## src/rtl/x2050_ms.sv

```systemverilog
// Main-storage control for the x2050 datapath: decodes storage microorders and runs one
// Wishbone pipelined master beat per request, returning read data and stalling the ROS.
module x2050_ms #(
    parameter int unsigned DW = 32,
    parameter int unsigned AW = 30,
    parameter int unsigned XW = 25
) (
    input  logic          clk,
    input  logic          rst,
    output logic          o_wb_cyc,
    output logic          o_wb_stb,
    output logic          o_wb_we,
    output logic [AW-1:0] o_wb_addr,
    output logic [DW-1:0] o_wb_data,
    output logic [3:0]    o_wb_sel,
    input  logic          i_wb_stall,
    input  logic          i_wb_ack,
    input  logic          i_wb_err,
    input  logic [DW-1:0] i_wb_data,
    input  logic [4:0]    i_tr,
    input  logic [2:0]    i_iv,
    input  logic [3:0]    i_wm,
    input  logic [5:0]    i_ab,
    input  logic [4:0]    i_al,
    input  logic [5:0]    i_ss,
    input  logic [23:0]   i_nextiar,
    input  logic [31:0]   i_t_reg,
    input  logic [3:0]    i_bs_reg,
    input  logic          i_ros_clock_on,
    input  logic          i_io_mode,
    output logic          o_ms_busy,
    output logic          o_data_stall,
    output logic          o_data_ready,
    output logic [DW-1:0] o_data_read
);

    typedef enum logic [1:0] {StIdle, StReq, StWait, StDone} state_e;

    state_e          state_q, state_d;
    logic [23:0]     sar_q, sar_d;
    logic            cyc_q, cyc_d, stb_q, stb_d, we_q, we_d;
    logic [AW-1:0]   addr_q, addr_d;
    logic [DW-1:0]   data_q, data_d;
    logic [3:0]      sel_q, sel_d;
    logic [DW-1:0]   rdata_q, rdata_d;
    logic            ready_q, ready_d;
    logic            err_q, err_d;

    logic            is_read, is_write, consume, new_req, accept, read_pending, beat_end;
    logic [23:0]     req_sar;
    logic [AW-1:0]   main_addr, local_addr, req_addr;
    logic            unused_ok;

    // tr decodes first; an instruction fetch only applies when tr names no storage action.
    assign is_read  = (i_tr == 5'd9) || ((i_tr != 5'd12) && (i_iv == 3'd4));
    assign is_write = (i_tr == 5'd12);
    assign consume  = (i_tr == 5'd4);
    assign new_req  = is_read || is_write;

    assign req_sar = (i_tr == 5'd9) ? i_t_reg[23:0] : (is_read ? i_nextiar : sar_q);

    always_comb begin
        main_addr        = '0;
        main_addr[21:0]  = req_sar[23:2];
        local_addr       = '0;
        local_addr[XW]   = 1'b1;
        local_addr[9:0]  = req_sar[11:2];
        req_addr         = i_io_mode ? local_addr : main_addr;
    end

    assign o_ms_busy    = (state_q != StIdle);
    assign read_pending = o_ms_busy && !we_q && !ready_q;
    assign o_data_stall = !rst && ((consume && read_pending) || (new_req && o_ms_busy));
    assign accept       = i_ros_clock_on && !o_data_stall;

    // A stalled beat may not complete even if the slave flags ack/err alongside it.
    assign beat_end = ((state_q == StReq && !i_wb_stall) || state_q == StWait)
                      && (i_wb_ack || i_wb_err);

    always_comb begin
        state_d = state_q;
        sar_d   = sar_q;
        cyc_d   = cyc_q;
        stb_d   = stb_q;
        we_d    = we_q;
        addr_d  = addr_q;
        data_d  = data_q;
        sel_d   = sel_q;
        rdata_d = rdata_q;
        ready_d = ready_q;
        err_d   = err_q;

        if (accept && consume) begin
            ready_d = 1'b0;
        end

        unique case (state_q)
            StIdle: begin
                if (accept && new_req) begin
                    state_d = StReq;
                    cyc_d   = 1'b1;
                    stb_d   = 1'b1;
                    err_d   = 1'b0;
                    addr_d  = req_addr;
                    if (is_read) begin
                        sar_d   = req_sar;
                        we_d    = 1'b0;
                        sel_d   = 4'hF;
                        ready_d = 1'b0;
                    end else begin
                        we_d   = 1'b1;
                        sel_d  = (i_bs_reg == 4'h0) ? 4'hF : i_bs_reg;
                        data_d = i_t_reg;
                    end
                end
            end
            StReq: begin
                if (!i_wb_stall) begin
                    stb_d = 1'b0;
                    if (i_wb_ack || i_wb_err) begin
                        state_d = StDone;
                        cyc_d   = 1'b0;
                    end else begin
                        state_d = StWait;
                    end
                end
            end
            StWait: begin
                if (i_wb_ack || i_wb_err) begin
                    state_d = StDone;
                    cyc_d   = 1'b0;
                end
            end
            StDone: begin
                state_d = StIdle;
            end
            default: state_d = StIdle;
        endcase

        if (beat_end) begin
            err_d = i_wb_err && !i_wb_ack;
            if (!we_q) begin
                ready_d = 1'b1;
                rdata_d = i_wb_ack ? i_wb_data : '0;
            end
        end
    end

    always_ff @(posedge clk) begin
        if (rst) begin
            state_q <= StIdle;
            sar_q   <= '0;
            cyc_q   <= 1'b0;
            stb_q   <= 1'b0;
            we_q    <= 1'b0;
            addr_q  <= '0;
            data_q  <= '0;
            sel_q   <= 4'h0;
            rdata_q <= '0;
            ready_q <= 1'b0;
            err_q   <= 1'b0;
        end else begin
            state_q <= state_d;
            sar_q   <= sar_d;
            cyc_q   <= cyc_d;
            stb_q   <= stb_d;
            we_q    <= we_d;
            addr_q  <= addr_d;
            data_q  <= data_d;
            sel_q   <= sel_d;
            rdata_q <= rdata_d;
            ready_q <= ready_d;
            err_q   <= err_d;
        end
    end

    assign o_wb_cyc     = cyc_q;
    assign o_wb_stb     = stb_q;
    assign o_wb_we      = we_q;
    assign o_wb_addr    = addr_q;
    assign o_wb_data    = data_q;
    assign o_wb_sel     = sel_q;
    assign o_data_ready = ready_q;
    assign o_data_read  = rdata_q;

    // Reserved ROS fields and the error flag have no consumer in this block yet.
    assign unused_ok = ^{i_wm, i_ab, i_al, i_ss, err_q, req_sar[1:0]};

endmodule

```

## config.mk

```make
export PLATFORM = asap7
export DESIGN_NAME = x2050_ms
export DESIGN_NICKNAME = d
export VERILOG_FILES = /design/src/rtl/x2050_ms.sv
export SDC_FILE = /design/constraint.sdc
export NUM_CORES = 1
export LEC_CHECK = 0
export BUFFER_PORTS_ARGS = -buffer_cell BUFx2_ASAP7_75t_R
export CAP_MARGIN = 30
export CORE_MARGIN = 1
export CORE_UTILIZATION = 38
export CORNER = TC
export DETAILED_ROUTE_END_ITERATION = 6
export GPL_ROUTABILITY_DRIVEN = 0
export PLACE_DENSITY = 0.66
export SLEW_MARGIN = 20
export SYNTH_ARGS = -nofsm -noshare
export SYNTH_HDL_FRONTEND = slang
export SYNTH_SLANG_ARGS = --single-unit
```

## constraint.sdc

```tcl
# times in ps, capacitances in fF
create_clock -name clk -period 240 [get_ports clk]
set_input_delay 36 -clock clk [delete_from_list [all_inputs] [get_ports clk]]
set_output_delay 36 -clock clk [all_outputs]
set_load 10 [all_outputs]
```

Yosys cells after proc, flatten, opt, wreduce, memory -nomap -nowiden
Cells that the tools add are included.
{ "word_totals": {"n_memories": 0, "latch_bits": 0, "mem_bits_ro": 0, "out_inout_bits": 104, "ram_bits": 0, "input_bits": 128, "regBits": 126} }
{ "classes": {"bitwise_logic": 2, "magnitude_cmp": 0, "eq_ne": 11, "reduce_logical": 33, "div": 0, "mul": 0, "muxes": 24, "add_sub_neg": 0, "shifts": 0} }
{ "ops": {"columns": ["operator", "count"], "rows": [
  ["24-bit 2-to-1 mux", 2],
  ["32-bit 2-to-1 mux", 1],
  ["26-bit 2-to-1 mux", 1],
  ["3-bit AND reduction", 5],
  ["1-bit 2-to-1 mux", 12],
  ["1-bit logical AND", 11],
  ["5-bit by 4-bit equality test with 1-bit output, second input constant", 2],
  ["4-bit 2-to-1 mux", 2],
  ["2-bit case mux with 4 select lines", 1],
  ["2-bit 2-to-1 mux", 3],
  ["5-bit by 3-bit equality test with 1-bit output, second input constant", 1],
  ["1-bit zero test", 5],
  ["1-bit logical OR", 5],
  ["5-bit by 4-bit != test with 1-bit output, second input constant", 1],
  ["2-bit equality test, second input constant", 2],
  ["4-bit zero test", 1],
  ["2-bit != test, second input constant", 2],
  ["2-bit AND reduction", 2],
  ["2-bit nonzero test", 2],
  ["3-bit equality test, second input constant", 1],
  ["1-bit case mux with 3 select lines", 1],
  ["3-bit nonzero test", 1],
  ["2-bit by 1-bit equality test with 1-bit output, second input constant", 1],
  ["2-bit zero test", 1],
  ["3 further kinds", 4]
]} }

Logic depth before layout (Yosys ltp)
Gate-level depths: netlist of run 1.
{ "depth": {"depth_word": 16, "ltp_mapped": 7} }

Worst setup path after synthesis of run 1
OpenSTA, ideal clock, no wires.
{ "synth_timing": {"path_kind": "register -> register", "from": "reg state_q[0]", "to": "reg sar_q[9]", "n_path_buf": 2, "required_time_ps": 219.1, "slack_ps": -36.1, "t_arrival_ps": 255.2, "stages_incl_launch_ff": 7, "cell_sequence": "DFFHQNx1 > BUFx3 > NAND2x1 > OR5x1 > BUFx6f > OA222x2 > NOR2x2"} }
{ "synth_via": {"elab_chain_len": 10, "elab_cells_between_ends": 12, "classes_between": "reduce/logical: 12"} }
{ "synth_lines": {"columns": ["item", "line", "rtl"], "rows": [
  ["start: declaration", "39", "state_e state_q, state_d;"],
  ["start signal: assignment", "151", "state_q <= StIdle;"],
  ["start signal: assignment", "163", "state_q <= state_d;"],
  ["2-bit nonzero test *", "71", "assign o_ms_busy = (state_q != StIdle);"],
  ["named net o_ms_busy", "31", "output logic o_ms_busy,"],
  ["1-bit logical AND (2 in series)", "72", "assign read_pending = o_ms_busy && !we_q && !ready_q;"],
  ["1-bit logical AND", "73", "assign o_data_stall = !rst && ((consume && read_pending) || (new_req && o_ms_busy));"],
  ["1-bit logical OR *", "73", null],
  ["1-bit logical AND *", "73", null],
  ["1-bit zero test *", "74", "assign accept = i_ros_clock_on && !o_data_stall;"],
  ["1-bit logical AND *", "74", null],
  ["1-bit logical AND *", "99", "if (accept && new_req) begin"],
  ["3-bit AND reduction (no line) *", null, null],
  ["end signal: assignment", "164", "sar_q <= sar_d;"],
  ["end: declaration", "40", "logic [23:0] sar_q, sar_d;"]
]} }
The timed path passes the listed nets; every way through them passes the cells marked *.
A chain may end at the register's enable or synchronous reset.

Final worst setup path of run 1
{ "layout_timing": {"from": "reg ready_q, in the netlist o_data_ready", "to": "out o_data_stall"} }
{ "layout_via": {"elab_chain_len": 5} }
{ "layout_lines": {"columns": ["item", "line", "rtl"], "rows": [
  ["start: declaration", "46", "logic ready_q, ready_d;"],
  ["start signal: assignment", "172", "ready_q <= ready_d;"],
  ["1-bit zero test", "72", null],
  ["1-bit logical AND", "72", null],
  ["1-bit logical AND", "73", null],
  ["1-bit logical OR", "73", null],
  ["1-bit logical AND", "73", null],
  ["end: declaration", "32", "output logic o_data_stall,"]
]} }
No other way between the ends.

==> impl_summary.log, run 1 <==
INFO  metric ys.warnings.count = 1
INFO  metric die-area = 286.4 um2
INFO  metric synth.largest_area_cell = DFFHQNx1
INFO  metric drt-initial-drc-count = 135
INFO  metric finClkSkew = 4.479 ps
INFO  metric drcViolationCount = 0
INFO  metric count_of_cells_along_the_worst_register_to_register_path = 8
INFO  metric wl_m3 = 1130 um
INFO  metric buffer_ports.inserted = 201
INFO  metric avgViaCountPerCell = 6.562
INFO  metric yosys-top-cells-area = DFFHQNx1 41%, INVx1 8.1%, OA211x2 6.1%
INFO  metric drt-total-wl = 2420 um
INFO  metric cp.arrival = 262 ps
INFO  metric result_of_the_run = complete, but fails checks
INFO  metric swShare = 0.2556
INFO  metric synthesis.area = 84.62 um2
INFO  metric routed.top_layer = M5
INFO  metric synthesis.area_per_instance = 0.1250 um2
INFO  metric post-synth-top-area-fraction = 0.4101
INFO  metric htree_levels = 4
INFO  metric pin_count_of_the_biggest_net_entering_global_routing = 28
INFO  metric critical_path_startpoint_category = flop
INFO  metric floorplan.core_area = 216.5 um2
INFO  metric grt_pass1_vias = 7098
INFO  metric num_rows = 54
INFO  metric grt_setup_unrepaired = yes
INFO  metric first_pass_grt_wire_length = 3653 um
INFO  metric setup.worst_path.start = o_data_ready
INFO  metric synthToLayoutAreaGrowth = 46.54%
INFO  metric clock_transition_time_at_the_flip_flop_clock_pins_of_the_worst_setup_and_hold_paths = 15 ps
INFO  metric dpl_worst_slack = -19.91 ps
INFO  metric slew_headroom = 0.7113
INFO  metric number_of_placed_i_o_pins = 232
INFO  metric yosys.cell_count.top_type = INVx1
INFO  metric avgRoutedWirePerCell = 2.086 um
INFO  metric routed-wl-m4 = 309 um
INFO  metric globalRouteOverflowTotal = 0
INFO  metric min_path_type = in2reg
INFO  metric fin_tns_setup = -3245 ps
INFO  metric max_cap_viol_count = 0
INFO  metric route.vias.total = 7612
INFO  metric p_int = 1240 uW
INFO  metric synth.distinct_cells = 32
INFO  metric power_density = 13440 nW/um2
INFO  metric period_minus_slack = 298.4 ps
INFO  metric drt-m2-wl = 916 um
INFO  metric grtUsageTotal = 0.1006
INFO  metric hold-worst-slack = 3.949 ps
INFO  metric finalHoldViolations = 0
INFO  metric final_antenna_diode_count = 0
INFO  metric finalNonFillerCells = 1160
INFO  metric worstReg2RegEnd = o_wb_data[0]
INFO  metric combinational_group_share_of_total_power = 0.184
INFO  metric tritoncts = done
INFO  metric tightest_slew = 92.40 ps
INFO  metric clock_power_share = 0.444
INFO  metric number_of_register_bits_inferred_by_synthesis = 119
INFO  metric period_share = 1.243
INFO  metric post_route_worst_setup_slack = -58.37 ps
INFO  metric timing.final.setup_violations = 119
INFO  metric syn-instance-count = 677
INFO  metric critical_path.endpoint_type = output port
INFO  metric cts-root-to-sink-buffers = 2
INFO  metric regToRegStartpoint = state_q[0]
INFO  metric postSynth.topFlopCell = DFFHQNx1
INFO  metric cts_made_buffers = 17
INFO  metric violations = negative setup slack
INFO  metric insertion_delay = 82 ps
INFO  metric power.ir.vdd_worst = 5.657 mV
INFO  metric initial_core_util = 0.3908
INFO  metric cp_data_required_time = 204 ps
INFO  metric total_leakage_power = 0.1372 uW
INFO  metric timing.critical_path.to = o_data_stall
INFO  metric fin_util = 0.5727
INFO  metric fin_nets = 1167
INFO  metric die_x = 16.92 um
INFO  metric floorplan.die.height = 16.92 um
INFO  metric clock_sink_count = 119
INFO  metric antenna_left = 0
INFO  metric max_freq = 3352 MHz
INFO  metric drive_gt1_frac = 0.5941
INFO  metric synthArstFlopShare = 0
INFO  metric dp_hpwl = 1600 um
INFO  metric switchingPower = 425.9 uW
INFO  metric final_slew_viol_count = 0
INFO  metric synth_top_cells_by_count = 156 x INVx1, 119 x DFFHQNx1, 46 x BUFx2
INFO  metric share_of_synthesized_area_occupied_by_flip_flops_and_latches = 0.4101
INFO  metric reg2reg_setup_slack = -32 ps
INFO  metric p_seq_frac = 0.372
INFO  metric post-place-cells = 990
INFO  metric path_class = reg2out
INFO  metric clockRootBuffer = BUFx4
INFO  metric first_pass_iters = 3
INFO  metric crit_fanout = 2
-- what timing repair did --
action                     CTS  global route
hold endpoints to repair   100             8
setup buffers               10             1
gates resized for setup    103            10
pin swaps                   31            24
cloned                      18             1
setup endpoints to repair  105           120
hold buffers               100             8
-- final cells by class --
| class | instances | area [um2] |
|---|---|---|
| Fill cell | 1128 | 92.51 |
| Multi-Input combinational cell | 340 | 39.06 |
| Sequential cell | 119 | 34.72 |
| Timing Repair Buffer | 396 | 33.85 |
| Inverter | 158 | 6.984 |
| Clock buffer | 27 | 5.438 |
| Tap cell | 108 | 3.149 |
| Clock inverter | 5 | 0.4957 |
| Tie cell | 7 | 0.3062 |
-- state kept, by name, summed over array words and instances, names as in the netlist --
name and flops:
state_q 2, o_wb_addr 23, o_data_ready 1, o_wb_cyc 1, sar_q 22, o_wb_data 32
o_data_read 32, o_wb_we 1, o_wb_sel 4, o_wb_stb 1
-- layout by cell type, fill, tap and decap left out, types with 4 or more instances in the layout --
| cell type | count |
|---|---|
| AND2x4 | 4 |
| BUFx2 | 307 |
| AO21x1 | 35 |
| BUFx6f | 53 |
| DFFHQNx1 | 118 |
| NOR2x2 | 21 |
| OA222x2 | 22 |
| AO221x1 | 5 |
| NOR2x1 | 7 |
| OA211x2 | 44 |
| BUFx3 | 33 |
| AO22x2 | 31 |
| AND2x2 | 34 |
| AO32x1 | 23 |
| NAND2x1 | 37 |
| AND3x1 | 5 |
| OR4x1 | 25 |
| INVx1 | 154 |
| OA21x2 | 25 |
| NAND2x2 | 4 |
| BUFx10 | 20 |
| TIELOx1 | 7 |
-- per-stage QoR --
step | power, uW | instance area [um2]
3_5_place_dp | 873.6 | 104.4
6_report | 1666 | 124.0
2_1_floorplan | 802.2 | 85.06
3_3_place_gp | 873.5 | 104.4
5_1_grt | 1706 | 124.0
4_1_cts | 1670 | 123.0
-- power by group through the flow --
stage                     Clock (uW)  Sequential (uW)  Combinational, uW
after detailed placement           0              638                236
after CTS                        747              620                303
final                            740              620                307
after global routing             769              619                318
after floorplan                    0              637                165
after global placement             0              638                235
-- critical path, stage by stage (launching register included) --
cell,delay [ps]
DFFHQNx1,57
NAND2x1,12
OR5x1,42
AO221x1,32
INVx1,13
BUFx6f,23
-- worst min path at each step --
stage                   from             to  slack, ps  cells after the start
5_1_grt          i_t_reg[22]  o_wb_data[22]        0.3                      3
3_5_place_dp   o_wb_addr[12]  o_wb_addr[12]         63                      2
2_1_floorplan            rst    o_wb_sel[0]         46                      2
4_1_cts          i_t_reg[24]  o_wb_data[24]          1                      3
6_report         i_t_reg[22]  o_wb_data[22]          4                      3
3_3_place_gp   o_wb_addr[10]  o_wb_addr[10]         63                      2
-- per-layer routing --
layer,up-vias,global-route usage
M1,3005,-
M2,3956,0.2258
M3,564,0.2003
M4,87,0.04412
M5,0,0.02035
M6,0,0
M7,-,0
-- cell families after synthesis --
| group | after synthesis | share of synthesized area |
|---|---|---|
| other | 1 | 0.0005169 |
| and+or+nand+nor | 147 | 0.1747 |
| xor gates and xnor gates | 1 | 0.002068 |
| DFF | 119 | 0.4101 |
| AOI/OAI and AO/OA | 191 | 0.2724 |
| buffers and inverters | 218 | 0.1402 |
Power figures use the tool's default switching activity.
==> inputs of run 2 (changes only) <==
--- a/config.mk
+++ b/config.mk
@@ -8,11 +8,10 @@
 export BUFFER_PORTS_ARGS = -buffer_cell BUFx2_ASAP7_75t_R
 export CAP_MARGIN = 30
 export CORE_MARGIN = 1
-export CORE_UTILIZATION = 38
+export CORE_UTILIZATION = 35
 export CORNER = TC
 export DETAILED_ROUTE_END_ITERATION = 6
 export GPL_ROUTABILITY_DRIVEN = 0
-export PLACE_DENSITY = 0.66
 export SLEW_MARGIN = 20
 export SYNTH_ARGS = -nofsm -noshare
 export SYNTH_HDL_FRONTEND = slang
==> impl_summary.log, run 2 (synthesis results as in run 1) <==
INFO  metric fin_nets = 1160 (-0.60%)
INFO  metric fin_util = 0.5171 (-0.05558)
INFO  metric synthToLayoutAreaGrowth = 45.76%
INFO  metric whs_path_depth = 3 (unchanged)
INFO  metric cts_made_buffers = 17 (unchanged)
INFO  metric drt-initial-drc-count = 160 (+19%)
INFO  metric tritoncts = done
INFO  metric finalHoldViolations = 0 (unchanged)
INFO  metric power_density = 14100 nW/um2 (+4.9%)
INFO  metric final_area = 123.3 um2 (-0.53%)
INFO  metric fin_tns_setup = -1229 ps (+2016 ps)
INFO  metric final_antenna_diode_count = 0 (unchanged)
INFO  metric die-area = 308.0 um2 (+7.5%)
INFO  metric worstReg2RegEnd = o_data_read[11]
INFO  metric clock_sink_count = 119 (unchanged)
INFO  metric clock_transition_time_at_the_flip_flop_clock_pins_of_the_worst_setup_and_hold_paths = 15 ps (about the same)
INFO  metric timing.final.setup_violations = 117 (-1.7%)
INFO  metric antenna_left = 0 (unchanged)
INFO  metric post_route_worst_setup_slack = -58.58 ps (-0.2127 ps)
INFO  metric clockRootBuffer = BUFx4
INFO  metric power.ir.vdd_worst = 6.037 mV (+6.7%)
INFO  metric period_share = 1.244 (about the same)
INFO  metric globalRouteOverflowTotal = 0 (unchanged)
INFO  metric first_pass_iters = 5 (+2)
INFO  metric routed-wl-m4 = 268 um (-13%)
INFO  metric max_freq = 3349 MHz (about the same)
INFO  metric cp.arrival = 263 ps (about the same)
INFO  metric violations = negative setup slack
INFO  metric drt-total-wl = 2345 um (-3.1%)
INFO  metric grtUsageTotal = 0.08913 (-0.01151)
INFO  metric total_leakage_power = 0.1347 uW (-1.9%)
INFO  metric hold-path-endpoint = o_wb_data[22]
INFO  metric slew_headroom = 0.7229 (+0.01170)
INFO  metric route.vias.total = 7500 (-1.5%)
INFO  metric most-common-layout-cells = 308 x BUFx2, 153 x INVx1, 119 x DFFHQNx1, 44 x OA211x2, 40 x BUFx6f
INFO  metric critical_path_startpoint_category = flop
INFO  metric final_slew_viol_count = 0 (unchanged)
INFO  metric wl_m3 = 1070 um (-5.3%)
INFO  metric max_cap_viol_count = 0 (unchanged)
INFO  metric drive_gt1_frac = 0.5910 (-0.003110)
INFO  metric worstHoldStart = i_t_reg[22]
INFO  metric first_pass_grt_wire_length = 3502 um (-4.1%)
INFO  metric dpl_cell_area = 104.2 um2 (-0.17%)
INFO  metric path_class = reg2out
INFO  metric min_path_type = in2reg
INFO  metric regToRegStartpoint = state_q[0]
INFO  metric floorplan.die.height = 17.55 um (+3.7%)
INFO  metric insertion_delay = 82 ps (about the same)
INFO  metric num_rows = 57 (+5.6%)
INFO  metric initial_core_util = 0.3548 (-0.03605)
INFO  metric avgViaCountPerCell = 6.477 (-1.3%)
INFO  metric layout_commonest_cell = BUFx2
INFO  metric floorplan.core_area = 238.5 um2 (+10%)
INFO  metric number_of_placed_i_o_pins = 232 (unchanged)
INFO  metric pin_count_of_the_biggest_net_entering_global_routing = 55 (+96%)
INFO  metric routed.top_layer = M5
INFO  metric result_of_the_run = complete, but fails checks
INFO  metric avgRoutedWirePerCell = 2.025 um (-2.9%)
INFO  metric cts-root-to-sink-buffers = 2 (unchanged)
INFO  metric dp_hpwl = 1557 um (-2.7%)
INFO  metric drcViolationCount = 0 (unchanged)
INFO  metric reg2reg_setup_slack = -28 ps (+4 ps)
INFO  metric tightest_slew = 88.66 ps (-3.743 ps)
INFO  metric critical_path.endpoint_type = output port
INFO  metric die_x = 17.55 um (+3.7%)
INFO  metric period_minus_slack = 298.6 ps (+0.2127 ps)
INFO  metric drt-m2-wl = 915 um (-0.11%)
INFO  metric grt_setup_unrepaired = yes
INFO  metric cp_data_required_time = 204 ps (about the same)
INFO  metric grt_pass1_vias = 7099 (+0.014%)
INFO  metric buffer_ports.inserted = 201 (unchanged)
INFO  metric crit_fanout = 2 (unchanged)
INFO  metric count_of_cells_along_the_worst_register_to_register_path = 9 (+1)
INFO  metric htree_levels = 4 (unchanged)
INFO  metric finClkSkew = 4.377 ps (-0.1028 ps)
## run 2: changes by cell type in the layout (fill, tap and decap cells not counted), sizes merged
cell  before  now
BUF      423  416
INV      163  162
## run 2: how the worst max path moves through the flow
stage,startpoint,end,cells past startpoint
6_report,o_wb_we,o_data_stall,5
3_5_place_dp,i_tr[0],o_wb_addr[18],7
2_1_floorplan,state_q[0],sar_q[9],6
4_1_cts,o_data_ready,o_data_stall,5
5_1_grt,o_wb_we,o_data_stall,5
3_3_place_gp,i_tr[1],sar_q[16],7
## run 2: report_power, final
| group | total (uW) | switching, uW | leakage [uW] | internal, uW |
|---|---|---|---|---|
| clock network | 828 | 265 | 0.0100 | 563 |
| logic | 292 | 154 | 0.0985 | 138 |
| registers | 619 | 5.74 | 0.0261 | 613 |
## run 2: through the flow
step | hold WS (ps) | cells | total power [uW] | setup slack [ps]
after CTS | 0.07151 | 1138 | 1737 | -63.85
after detailed placement | 63.70 | 994 | 871.1 | -18.43
after global routing | 0.7909 | 1158 | 1778 | -71.84
after floorplan | 46.42 | 683 | 802.2 | -12.68
after global placement | 63.20 | 994 | 871.2 | -17.49
final | 4.141 | 1158 | 1740 | -58.58
## run 2: layout make-up
type | count | area (um2)
Clock inverter | 4 | 0.3499
Sequential cell | 119 | 34.70
Clock buffer | 27 | 6.313
Multi-Input combinational cell | 340 | 38.96
Inverter | 158 | 6.998
Fill cell | 1236 | 115.2
Tap cell | 114 | 3.324
Timing Repair Buffer | 389 | 32.40
Tie cell | 7 | 0.3062
## run 2: timing repair
action,4_1_cts,5_1_grt
endpoints found under the setup margin,54,113
hold endpoints to repair,102,11
hold buffers,100,11
cloned,5,5
setup buffers,8,7
pin swaps,33,53
resized for setup,64,33
## run 2: per-layer routing
layer / vias up / GRT usage
M6: 0 / 0
M3: 481 / 0.1723
M1: 2990 / -
M7: - / 0
M4: 95 / 0.03823
M5: 0 / 0.02483
M2: 3934 / 0.2014
## run 2: worst max-delay path, cell delays in order (launching register included)
cell      delay (ps)
DFFHQNx1          57
NAND2x1           12
OR5x1             42
AO221x1           32
INVx1             12
BUFx6f            23
==> inputs of run 3 (changes only) <==
--- a/config.mk
+++ b/config.mk
@@ -12,6 +12,7 @@
 export CORNER = TC
 export DETAILED_ROUTE_END_ITERATION = 6
 export GPL_ROUTABILITY_DRIVEN = 0
+export PLACE_DENSITY_LB_ADDON = 0.1
 export SLEW_MARGIN = 20
 export SYNTH_ARGS = -nofsm -noshare
 export SYNTH_HDL_FRONTEND = slang
==> impl_summary.log, run 3 (synthesis results as in run 1) <==
INFO  metric result_of_the_run = complete, but fails checks
INFO  metric violations = negative setup slack
INFO  metric final_antenna_diode_count = 0 (unchanged)
INFO  metric drive_gt1_frac = 0.5857 (-0.005282)
INFO  metric die-area = 308.0 um2 (unchanged)
INFO  metric drcViolationCount = 0 (unchanged)
INFO  metric floorplan.core_area = 238.5 um2 (unchanged)
INFO  metric critical_path.endpoint_type = output port
INFO  metric wl_m3 = 1252 um (+17%)
INFO  metric post_route_worst_setup_slack = -57.08 ps (+1.498 ps)
INFO  metric finClkSkew = 4.367 ps (-0.009740 ps)
INFO  metric die_x = 17.55 um (unchanged)
INFO  metric final_slew_viol_count = 0 (unchanged)
INFO  metric period_share = 1.238 (-0.006240)
INFO  metric clock_transition_time_at_the_flip_flop_clock_pins_of_the_worst_setup_and_hold_paths = 15 ps (about the same)
INFO  metric fin_nets = 1165 (+0.43%)
INFO  metric avgViaCountPerCell = 6.600 (+1.9%)
INFO  metric layout_commonest_cell = BUFx2
INFO  metric most-common-layout-cells = 312 x BUFx2, 152 x INVx1, 119 x DFFHQNx1, 47 x BUFx6f, 44 x OA211x2
INFO  metric cts-root-to-sink-buffers = 2 (unchanged)
INFO  metric max_freq = 3366 MHz (+0.50%)
INFO  metric max_cap_viol_count = 0 (unchanged)
INFO  metric clock_sink_count = 119 (unchanged)
INFO  metric synthToLayoutAreaGrowth = 46.47%
INFO  metric finalHoldViolations = 0 (unchanged)
INFO  metric period_minus_slack = 297.1 ps (-1.498 ps)
INFO  metric critical_path_startpoint_category = flop
INFO  metric pin_count_of_the_biggest_net_entering_global_routing = 34 (-38%)
INFO  metric post-place-cells = 986 (-0.80%)
INFO  metric first_pass_grt_wire_length = 3747 um (+7.0%)
INFO  metric avgRoutedWirePerCell = 2.201 um (+8.7%)
INFO  metric timing.final.setup_violations = 93 (-21%)
INFO  metric drt-m2-wl = 948 um (+3.6%)
INFO  metric antenna_left = 0 (unchanged)
INFO  metric buffer_ports.inserted = 201 (unchanged)
INFO  metric cp_data_required_time = 204 ps (about the same)
INFO  metric routed-wl-m4 = 243 um (-9.3%)
INFO  metric globalRouteOverflowTotal = 0 (unchanged)
INFO  metric tritoncts = done
INFO  metric floorplan.die.height = 17.55 um (unchanged)
INFO  metric tightest_slew = 93.12 ps (+4.460 ps)
INFO  metric clockRootBuffer = BUFx4
INFO  metric total_leakage_power = 0.1356 uW (+0.71%)
INFO  metric drt-total-wl = 2562 um (+9.3%)
INFO  metric route.vias.total = 7682 (+2.4%)
INFO  metric insertion_delay = 83 ps (about the same)
INFO  metric cts_made_buffers = 17 (unchanged)
INFO  metric grt_setup_unrepaired = yes
INFO  metric first_pass_iters = 3 (-2)
INFO  metric slew_headroom = 0.7090 (-0.01394)
INFO  metric cp.arrival = 261 ps (-2 ps)
INFO  metric initial_core_util = 0.3548 (unchanged)
INFO  metric fin_tns_setup = -1274 ps (-45.37 ps)
INFO  metric grtUsageTotal = 0.09672 (+0.007596)
INFO  metric htree_levels = 4 (unchanged)
INFO  metric drt-initial-drc-count = 166 (+3.8%)
INFO  metric num_rows = 57 (unchanged)
INFO  metric finalNonFillerCells = 1164 (+0.52%)
INFO  metric power_density = 12930 nW/um2 (-8.3%)
INFO  metric crit_fanout = 2 (unchanged)
INFO  metric path_class = reg2out
INFO  metric power.ir.vdd_worst = 4.300 mV (-29%)
INFO  metric dp_hpwl = 1627 um (+4.5%)
INFO  metric grt_pass1_vias = 7501 (+5.7%)
INFO  metric number_of_placed_i_o_pins = 232 (unchanged)
INFO  metric min_path_type = in2reg
run 3: changes by cell type in the layout (fill, tap and decap cells not counted), sizes merged:
cell | before | now
AO211 | 2 | 6
INV | 162 | 166
BUF | 416 | 414
run 3: per-layer routing:
| metal | part of all wire | global-route usage | up-vias |
|---|---|---|---|
| M1 | - | - | 3013 |
| M2 | 0.37 | 0.2019 | 4062 |
| M3 | 0.49 | 0.1973 | 477 |
| M4 | 0.095 | 0.03798 | 130 |
| M5 | 0.046 | 0.03532 | 0 |
| M6 | 0 | 0 | 0 |
| M7 | 0 | 0 | - |
run 3: cell type report:
cell class	instances	area, um2
Sequential cell	119	34.70
Inverter	158	7.057
Tie cell	7	0.3062
Timing Repair Buffer	390	33.27
Multi-Input combinational cell	344	39.85
Clock buffer	24	4.768
Fill cell	1242	114.6
Tap cell	114	3.324
Clock inverter	8	0.6707
run 3: worst max-delay path: stages (launching register included):
cell,delay (ps)
DFFHQNx1,57
NAND2x1,12
OR5x1,41
AO221x1,31
INVx1,12
BUFx6f,23
run 3: worst paths after layout:
kind	startpoint	to	slack [ps]	cells after the start
hold reg to reg	o_wb_addr[17]	o_wb_addr[17]	63	2
setup reg to reg	state_q[0]	sar_q[3]	-22	7
hold / removal	i_t_reg[23]	o_wb_data[23]	5	3
setup / recovery	o_wb_we	o_data_stall	-57	5
run 3: report_power, final:
part	internal, uW	leakage, uW	switching [uW]
clock	425	0.00788	260
sequential	614	0.0261	5.57
combinational	141	0.102	159
total	1180	0.136	424
run 3: timing repair:
item | in CTS | in global routing
gates cloned | 10 | 9
hold buffers | 101 | 12
setup endpoints to repair | 76 | 115
resized for setup | 48 | 53
pin swaps | 40 | 71
setup buffers | 12 | 4
endpoints found under the hold margin | 103 | 12
run 3: through the flow:
step           setup slack [ps]  cell area (um2)    util  hold WS [ps]  total power (uW)
5_1_grt                  -67.40            123.9  0.5197        0.1610              1641
3_5_place_dp             -19.50            103.6  0.4344         63.38             869.9
6_report                 -57.08            123.9  0.5197         4.675              1603
3_3_place_gp             -18.06            103.6  0.4344         63.39             868.4
2_1_floorplan            -12.68            85.06       -         46.42             802.2
4_1_cts                  -66.84            120.6  0.5055        0.2273              1595
